`config.mk`:
```
export PLATFORM = asap7
export DESIGN_NAME = deal_fsm
export DESIGN_NICKNAME = d
export VERILOG_FILES = /design/src/rtl/baccarat_pkg.sv /design/src/rtl/deal_fsm_banker_rule.sv /design/src/rtl/deal_fsm.sv
export SDC_FILE = /design/constraint.sdc
export NUM_CORES = 1
export LEC_CHECK = 0
export BUFFER_PORTS_ARGS = -buffer_cell BUFx2_ASAP7_75t_R
export CAP_MARGIN = 0
export CORE_AREA = 2 2 6.1 6.3
export CORNER = BC
export CTS_CLUSTER_DIAMETER = 8
export CTS_CLUSTER_SIZE = 25
export DETAILED_ROUTE_END_ITERATION = 10
export DIE_AREA = 0 0 8.1 8.3
export GPL_TIMING_DRIVEN = 0
export PLACE_DENSITY = 0.79
export SYNTH_ARGS = -nofsm -noshare
export SYNTH_HDL_FRONTEND = slang
export SYNTH_HIERARCHICAL = 1
export SYNTH_MINIMUM_KEEP_SIZE = 0
export SYNTH_SLANG_ARGS = --single-unit
```
`constraint.sdc`:
```
# times in ps, capacitances in fF
create_clock -name slow_clock -period 525 [get_ports slow_clock]
set_input_delay 157.5 -clock slow_clock [delete_from_list [all_inputs] [get_ports slow_clock]]
set_output_delay 157.5 -clock slow_clock [all_outputs]
set_load 1 [all_outputs]
```
`src/rtl/baccarat_pkg.sv`:
```
// Shared definitions for the baccarat game sequencer: state encodings,
// scoring thresholds and the card-rank to point-value mapping.
package baccarat_pkg;

    // Sequencer states; encodings 9..15 are illegal and recover to DEAL_P1.
    typedef enum logic [3:0] {
        DEAL_P1 = 4'd0,
        DEAL_D1 = 4'd1,
        DEAL_P2 = 4'd2,
        DEAL_D2 = 4'd3,
        CHECK   = 4'd4,
        DEAL_P3 = 4'd5,
        CHECK_D = 4'd6,
        DEAL_D3 = 4'd7,
        DONE    = 4'd8
    } state_t;

    // Two-card total at or above this ends the hand immediately.
    localparam logic [3:0] NATURAL_MIN      = 4'd8;
    // Player stands on this total or more; below it the player draws.
    localparam logic [3:0] PLAYER_STAND_MIN = 4'd6;

    // Point value of a card rank: A..9 count face value, 10/J/Q/K and an
    // empty slot (rank 0) count zero.
    function automatic logic [3:0] card_value(input logic [3:0] rank);
        if ((rank >= 4'd1) && (rank <= 4'd9)) begin
            return rank;
        end
        return 4'd0;
    endfunction

endpackage

```
`src/rtl/deal_fsm_banker_rule.sv`:
```
// Banker third-card decision table, applied once the player has drawn a
// third card. Purely combinational so it can be exercised exhaustively.
module banker_rule
    import baccarat_pkg::*;
(
    input  logic [3:0] dscore,
    input  logic [3:0] pcard3,
    output logic       draw
);

    logic [3:0] v;

    // Decide whether the banker draws, from its total and the player's third-card value.
    always_comb begin
        v    = card_value(pcard3);
        draw = 1'b0;
        case (dscore)
            4'd0, 4'd1, 4'd2: draw = 1'b1;
            4'd3:             draw = (v != 4'd8);
            4'd4:             draw = (v >= 4'd2) && (v <= 4'd7);
            4'd5:             draw = (v >= 4'd4) && (v <= 4'd7);
            4'd6:             draw = (v >= 4'd6) && (v <= 4'd7);
            // 7 stands; 8 and above never reach this point in a legal hand.
            default:          draw = 1'b0;
        endcase
    end

endmodule

```
`src/rtl/deal_fsm.sv`:
```
// Baccarat game sequencer. Moore machine clocked on the falling edge of
// slow_clock, the same edge on which the card datapath loads, so each
// strobe is held for a full period before the edge that consumes it.
module deal_fsm
    import baccarat_pkg::*;
(
    input  logic       slow_clock,
    input  logic       resetb,
    input  logic [3:0] pscore,
    input  logic [3:0] dscore,
    input  logic [3:0] pcard3,
    output logic       load_pcard1,
    output logic       load_pcard2,
    output logic       load_pcard3,
    output logic       load_dcard1,
    output logic       load_dcard2,
    output logic       load_dcard3,
    output logic       player_win_light,
    output logic       dealer_win_light,
    output logic       game_over
);

    // Plain-vector view of the state encodings so illegal codes decode safely.
    localparam logic [3:0] ST_DEAL_P1 = DEAL_P1;
    localparam logic [3:0] ST_DEAL_D1 = DEAL_D1;
    localparam logic [3:0] ST_DEAL_P2 = DEAL_P2;
    localparam logic [3:0] ST_DEAL_D2 = DEAL_D2;
    localparam logic [3:0] ST_CHECK   = CHECK;
    localparam logic [3:0] ST_DEAL_P3 = DEAL_P3;
    localparam logic [3:0] ST_CHECK_D = CHECK_D;
    localparam logic [3:0] ST_DEAL_D3 = DEAL_D3;
    localparam logic [3:0] ST_DONE    = DONE;

    logic [3:0] state_q;
    logic [3:0] state_d;
    logic       banker_draw;
    logic       natural;
    logic       player_stands;
    logic       banker_low;

    banker_rule u_banker_rule (
        .dscore (dscore),
        .pcard3 (pcard3),
        .draw   (banker_draw)
    );

    // Two-card decisions taken in CHECK.
    assign natural       = (pscore >= NATURAL_MIN) || (dscore >= NATURAL_MIN);
    assign player_stands = (pscore >= PLAYER_STAND_MIN);
    // When the player stands, the banker draws on 0..5 and stands on 6/7.
    assign banker_low    = (dscore < PLAYER_STAND_MIN);

    // State register; reset restarts the deal from any point in the hand.
    always_ff @(negedge slow_clock) begin
        if (!resetb) begin
            state_q <= ST_DEAL_P1;
        end else begin
            state_q <= state_d;
        end
    end

    // Next-state logic: fixed four-card deal, then the drawing rules.
    always_comb begin
        state_d = ST_DEAL_P1;
        case (state_q)
            ST_DEAL_P1: state_d = ST_DEAL_D1;
            ST_DEAL_D1: state_d = ST_DEAL_P2;
            ST_DEAL_P2: state_d = ST_DEAL_D2;
            ST_DEAL_D2: state_d = ST_CHECK;
            ST_CHECK: begin
                if (natural) begin
                    state_d = ST_DONE;
                end else if (!player_stands) begin
                    state_d = ST_DEAL_P3;
                end else if (banker_low) begin
                    state_d = ST_DEAL_D3;
                end else begin
                    state_d = ST_DONE;
                end
            end
            ST_DEAL_P3: state_d = ST_CHECK_D;
            ST_CHECK_D: state_d = banker_draw ? ST_DEAL_D3 : ST_DONE;
            ST_DEAL_D3: state_d = ST_DONE;
            ST_DONE:    state_d = ST_DONE;
            default:    state_d = ST_DEAL_P1;
        endcase
    end

    // Output decode: one strobe per deal state, lights only once the hand is done.
    always_comb begin
        load_pcard1      = 1'b0;
        load_pcard2      = 1'b0;
        load_pcard3      = 1'b0;
        load_dcard1      = 1'b0;
        load_dcard2      = 1'b0;
        load_dcard3      = 1'b0;
        player_win_light = 1'b0;
        dealer_win_light = 1'b0;
        game_over        = 1'b0;
        case (state_q)
            ST_DEAL_P1: load_pcard1 = 1'b1;
            ST_DEAL_D1: load_dcard1 = 1'b1;
            ST_DEAL_P2: load_pcard2 = 1'b1;
            ST_DEAL_D2: load_dcard2 = 1'b1;
            ST_DEAL_P3: load_pcard3 = 1'b1;
            ST_DEAL_D3: load_dcard3 = 1'b1;
            ST_DONE: begin
                game_over        = 1'b1;
                // A tie lights both indicators.
                player_win_light = (pscore >= dscore);
                dealer_win_light = (dscore >= pscore);
            end
            default: ;
        endcase
    end

endmodule
```
==> impl_metrics.env, run 1 <==
export IMPL_largest_reg_flops=4
export IMPL_cts_path_max_buffers=2
export IMPL_largest_register="state_q"
export IMPL_p_leak_nw=8.384
export IMPL_crit_fanout=2
export IMPL_fin_nets=116
export IMPL_arrival_ps=419
export IMPL_p_total_uw=58.55
export IMPL_setup_ws_ps=-51.73
export IMPL_startpoint_type="flip-flop"
export IMPL_setup_viol=12
export IMPL_grt_util_all_layers_pct=3.475
export IMPL_viasPerCell=5.580
export IMPL_final_core_util_pct=73.15
export IMPL_grt_pass1_vias=717
export IMPL_grt_first_pass_wirelength_um=303
export IMPL_clockRootBuffer="BUFx2"
export IMPL_area_growth_syn_to_layout_pct=48.99
export IMPL_portBuffers=22
export IMPL_synth_area_per_cell_sq_um=0.1135
export IMPL_cts_tree="done"
export IMPL_yosysSeqAreaShare_pct=14.68
export IMPL_die_width_um=8.100
export IMPL_largest_registers="state_q (4)"
export IMPL_yosys_top_cells_count="INVx1, OA21x2, AND4x1, AND2x2"
export IMPL_placed_area_sq_um=10.47
export IMPL_yosysWarnings=33
export IMPL_cts_num_sinks=4
export IMPL_grt_max_degree=11
export IMPL_netlist_area_sq_um=7.946
export IMPL_grt_overflow=0
export IMPL_design_area_sq_um=11.84
export IMPL_dp_hpwl_um=145
export IMPL_pwr_density_cell_nw_per_um2=4945
export IMPL_start_util_pct=49.10
export IMPL_ant_nets=0
export IMPL_diodes=0
export IMPL_status="finished, violations left"
export IMPL_drcViolationCount=0
export IMPL_io_pins=23
export IMPL_rsz0062_at_grt="true"
export IMPL_h_tree_depth=1
export IMPL_async_reset_ff_share_pct=0
export IMPL_synth_most_common_cell="INVx1"
export IMPL_cp_required_ps=368
export IMPL_path_clk_slew_ps=8
export IMPL_synth_distinct_cells=29
export IMPL_num_fill_cells=83
export IMPL_drt_pass1_iter_count=4
export IMPL_skew_ps=1.678
export IMPL_tightest_slew_ps=29.12
export IMPL_failed_checks="negative setup slack"
export IMPL_synth_largest_area_cell="DFFLQNx1"
export IMPL_clock_latency_ps=27
export IMPL_vias=731
export IMPL_pre_cts_slack_ps=-39.71
export IMPL_peakVddDrop_v=0.001666
export IMPL_hp_class="reg2reg"
export IMPL_netlist_instances=70
export IMPL_ys_flop_type="DFFLQNx1"
export IMPL_routed_wl_um=181
export IMPL_synth_top_cell_area_share_pct=14.68
export IMPL_crit_type="reg2out"
export IMPL_endpoint_kind="primary output"
export IMPL_drv_cap=0
export IMPL_drv_slew=0
export IMPL_synthTopCellsByArea="DFFLQNx1, OA21x2, AND4x1, INVx1, XNOR2x2"
export IMPL_syn_nets=84
export IMPL_core_area_sq_um=16.18
export IMPL_fp_row_count=15
export IMPL_slew_headroom_pct=90.90
export IMPL_wl_per_cell_um=1.382
export IMPL_hold_viol=0
export IMPL_numCtsBuffers=3
export IMPL_ys_ff_latch=4
export IMPL_die_area_sq_um=67.23
export IMPL_dieHeight_um=8.300
export IMPL_drt_iter0_markers=11
export IMPL_drive_gt1_share_pct=65.35
export IMPL_gp_congestion=0.4888
[worst max-delay path: stages (launching register included)]
cell and delay (ps):
DFFLQNx2 42, AND3x4 22, NAND2x2 9, INVx5 6
AND4x1 21, AO31x2 18, BUFx3 12
[area by class of cell]
cell class / count / area [sq um] / share of cell area (%)
Sequential cell: 4 / 1.181 / 9.975
Clock buffer: 4 / 0.2916 / 2.463
Timing Repair Buffer: 29 / 2.712 / 22.91
Tap cell: 30 / 0.8748 / 7.389
Inverter: 13 / 0.7290 / 6.158
Multi-Input combinational cell: 50 / 5.963 / 50.37
Buffer: 1 / 0.08748 / 0.7389
[worst paths after layout]
path | slack, ps | depth (start not counted) | startpoint | endpoint
worst max-delay path | -52 | 6 | state_q[0]$_SDFF_NN0_ | player_win_light
worst min-delay path | 80 | 3 | state_q[3]$_SDFF_NN0_ | state_q[1]$_SDFF_NN0_
worst max register to register | 374 | 6 | state_q[1]$_SDFF_NN0_ | state_q[3]$_SDFF_NN0_
worst min register to register | 80 | 3 | state_q[3]$_SDFF_NN0_ | state_q[1]$_SDFF_NN0_
[metrics by stage]
| stage | instances | hold slack, ps | setup TNS (ps) |
|---|---|---|---|
| 6_report | 131 | 80.22 | -326.7 |
| 5_1_grt | 131 | 81.99 | -376.3 |
| 4_1_cts | 134 | 79.63 | -376.7 |
| 3_5_place_dp | 122 | 76.48 | -221.0 |
| 3_3_place_gp | 122 | 75.95 | -218.8 |
| 2_1_floorplan | 70 | 72.59 | -84.38 |
[layer usage]
layer,share of wire (%),vias up,wire length [um],GRT usage [%]
M6,0,0,0,0
M5,12,0,21,2.987
M7,0,-,0,0
M2,30,352,55,5.424
M4,9.9,23,18,1.680
M3,48,49,86,7.057
M1,-,307,-,-
[cells by family (layout without fill, tap and decap cells)]
| kind of cell | count (synthesis) | count (layout) | share of synthesized area [%] |
|---|---|---|---|
| compound gates | 17 | 17 | 26.79 |
| xor+xnor | 4 | 4 | 8.073 |
| fa+ha+maj | 2 | 2 | 3.303 |
| buf+inv | 16 | 47 | 12.48 |
| flops | 4 | 4 | 14.68 |
| simple gates | 27 | 27 | 34.68 |
[report_power, final]
part	switching (mW)	total, mW	internal (mW)
logic	0.0125	0.0299	0.0174
registers	0.000658	0.0137	0.0130
clock network	0.00503	0.0150	0.00993
total	0.0182	0.0585	0.0404
[layout by cell type (no fill, tap or decap), types with 3 or more instances in the layout]
cell and instances:
BUFx2 16, BUFx3 14, INVx1 8, OA21x2 7
AND4x1 6, AND2x2 5, AND3x1 3, XNOR2x2 3
NAND2x1 3, BUFx6f 3, DFFLQNx1 3
[what timing repair did]
item                       4_1_cts  5_1_grt
hold buffers                     0        0
hold endpoints to repair         0        0
setup buffers                    8        1
pin swaps                       10        8
setup endpoints to repair       13       13
gates resized for setup         26        5
No activity file was read; power rests on OpenSTA's default activity.
==> run 2, diff against run 1 <==
CAP_MARGIN = default   (was 0)
CORE_AREA = default   (was 2 2 6.1 6.3)
CORE_MARGIN = 2   (was default)
CORE_UTILIZATION = 49   (was default)
DIE_AREA = default   (was 0 0 8.1 8.3)
clock period = 640 ps   (was 525 ps; I/O delays follow)
==> run 2 against run 1 <==
  * The run still ends with negative setup slack unresolved
  * Worst hold slack better by 1.5 ps
  * Sequential share of layout area up 0.16 points
  * Worst setup slack better by 21 ps
  * Critical path depth unchanged
  * Non-clock buffer count up 4
  * Sequential power down 18%
  * Sequential cell count unchanged
  * Critical endpoint unchanged
  * Largest power group unchanged
==> impl_metrics.env, run 2 (synthesized netlist as in run 1, its figures left out) <==
export IMPL_clock_latency_ps=27
export IMPL_hold_viol=0
export IMPL_grt_pass1_vias=750
export IMPL_pre_cts_slack_ps=-16.94
export IMPL_pwr_density_cell_nw_per_um2=4105
export IMPL_drive_gt1_share_pct=64.76
export IMPL_gp_congestion=0.4992
export IMPL_h_tree_depth=1
export IMPL_die_area_sq_um=64.42
export IMPL_clockRootBuffer="BUFx2"
export IMPL_slew_headroom_pct=90.26
export IMPL_drcViolationCount=0
export IMPL_path_clk_slew_ps=7
export IMPL_ant_nets=0
export IMPL_crit_type="reg2out"
export IMPL_drt_pass1_iter_count=2
export IMPL_fin_nets=120
export IMPL_dieHeight_um=8.026
export IMPL_arrival_ps=479
export IMPL_drt_iter0_markers=15
export IMPL_drv_slew=0
export IMPL_ctsHoldBuffers=0
export IMPL_cts_num_sinks=4
export IMPL_portBuffers=22
export IMPL_setup_viol=9
export IMPL_diodes=0
export IMPL_viasPerCell=5.707
export IMPL_largest_register="state_q"
export IMPL_final_cell_mix="BUFx2, BUFx3, INVx1"
export IMPL_tns_ps=-126.2
export IMPL_fp_row_count=14
export IMPL_core_area_sq_um=14.90
export IMPL_cts_tree="done"
export IMPL_rsz0062_at_grt="true"
export IMPL_endpoint_kind="primary output"
export IMPL_routed_wl_um=199
export IMPL_drv_cap=0
export IMPL_failed_checks="negative setup slack"
export IMPL_grt_overflow=0
export IMPL_tightest_slew_ps=31.17
export IMPL_p_leak_nw=8.504
export IMPL_cts_path_max_buffers=2
export IMPL_largest_reg_flops=4
export IMPL_setup_ws_ps=-30.96
export IMPL_startpoint_type="flip-flop"
export IMPL_grt_first_pass_wirelength_um=340
export IMPL_status="finished, violations left"
export IMPL_hp_class="reg2reg"
export IMPL_dp_hpwl_um=154.1
export IMPL_grt_max_degree=8
export IMPL_final_common_cell="BUFx2"
export IMPL_skew_ps=1.742
export IMPL_grt_util_all_layers_pct=3.998
export IMPL_start_util_pct=53.33
export IMPL_area_growth_syn_to_layout_pct=46.61
export IMPL_wl_per_cell_um=1.496
export IMPL_die_width_um=8.026
export IMPL_numCtsBuffers=3
export IMPL_largest_registers="state_q (4)"
export IMPL_crit_fanout=2
export IMPL_cp_required_ps=448
export IMPL_peakVddDrop_v=0.001488
export IMPL_io_pins=23
export IMPL_vias=759
run 2: area by class of cell:
| cell class | instances | area [sq um] |
|---|---|---|
| fillers | 84 | 3.251 |
| well taps | 28 | 0.8165 |
| inverters | 13 | 0.6998 |
| repair buffers | 33 | 2.726 |
| clock buffers | 4 | 0.2916 |
| flip-flops and latches | 4 | 1.181 |
| plain buffers | 1 | 0.08748 |
| multi-input cells | 50 | 5.847 |
run 2: layer usage:
layer	vias to the layer above	track usage, %	wire length, um
M3	53	8.685	100
M6	0	0	0
M7	-	0	0
M5	0	2.006	13
M1	315	-	-
M2	371	6.998	68
M4	20	1.610	17
run 2: worst max-delay path: stages (launching register included):
cell and delay (ps):
DFFLQNx2 42, AND3x4 23, NAND2x2 9, INVx5 6
AND4x1 21, AO31x2 18, BUFx3 12
run 2: worst paths after layout:
path	start	to	slack, ps	cells after the start
setup / recovery	state_q[0]$_SDFF_NN0_	player_win_light	-31	6
hold / removal	state_q[2]$_SDFF_NN0_	state_q[0]$_SDFF_NN0_	82	3
setup reg to reg	state_q[3]$_SDFF_NN0_	state_q[1]$_SDFF_NN0_	482	6
hold reg to reg	state_q[2]$_SDFF_NN0_	state_q[0]$_SDFF_NN0_	82	3
run 2: per-stage QoR:
step	cell area, sq um	instances	hold slack [ps]	total power [mW]	util, %
after floorplan	7.990	70	72.59	0.02683	-
after global placement	10.41	120	76.05	0.03247	69.86
after detailed placement	10.41	120	76.27	0.03272	69.86
after CTS	11.91	134	81.92	0.04897	79.94
after global routing	11.65	133	83.67	0.04984	78.18
final	11.65	133	81.68	0.04782	78.18
run 2: timing repair:
item / in CTS / in global routing
pin swaps: 6 / 3
setup buffers: 10 / 3
gates resized for setup: 15 / 1
setup endpoints to repair: 8 / 9
run 2: power breakdown:
part           leakage (nW)  switching, mW  internal, mW
logic                  7.64         0.0105        0.0135
clock network         0.174        0.00437       0.00816
registers             0.686       0.000560        0.0107
total                  8.50         0.0154        0.0324
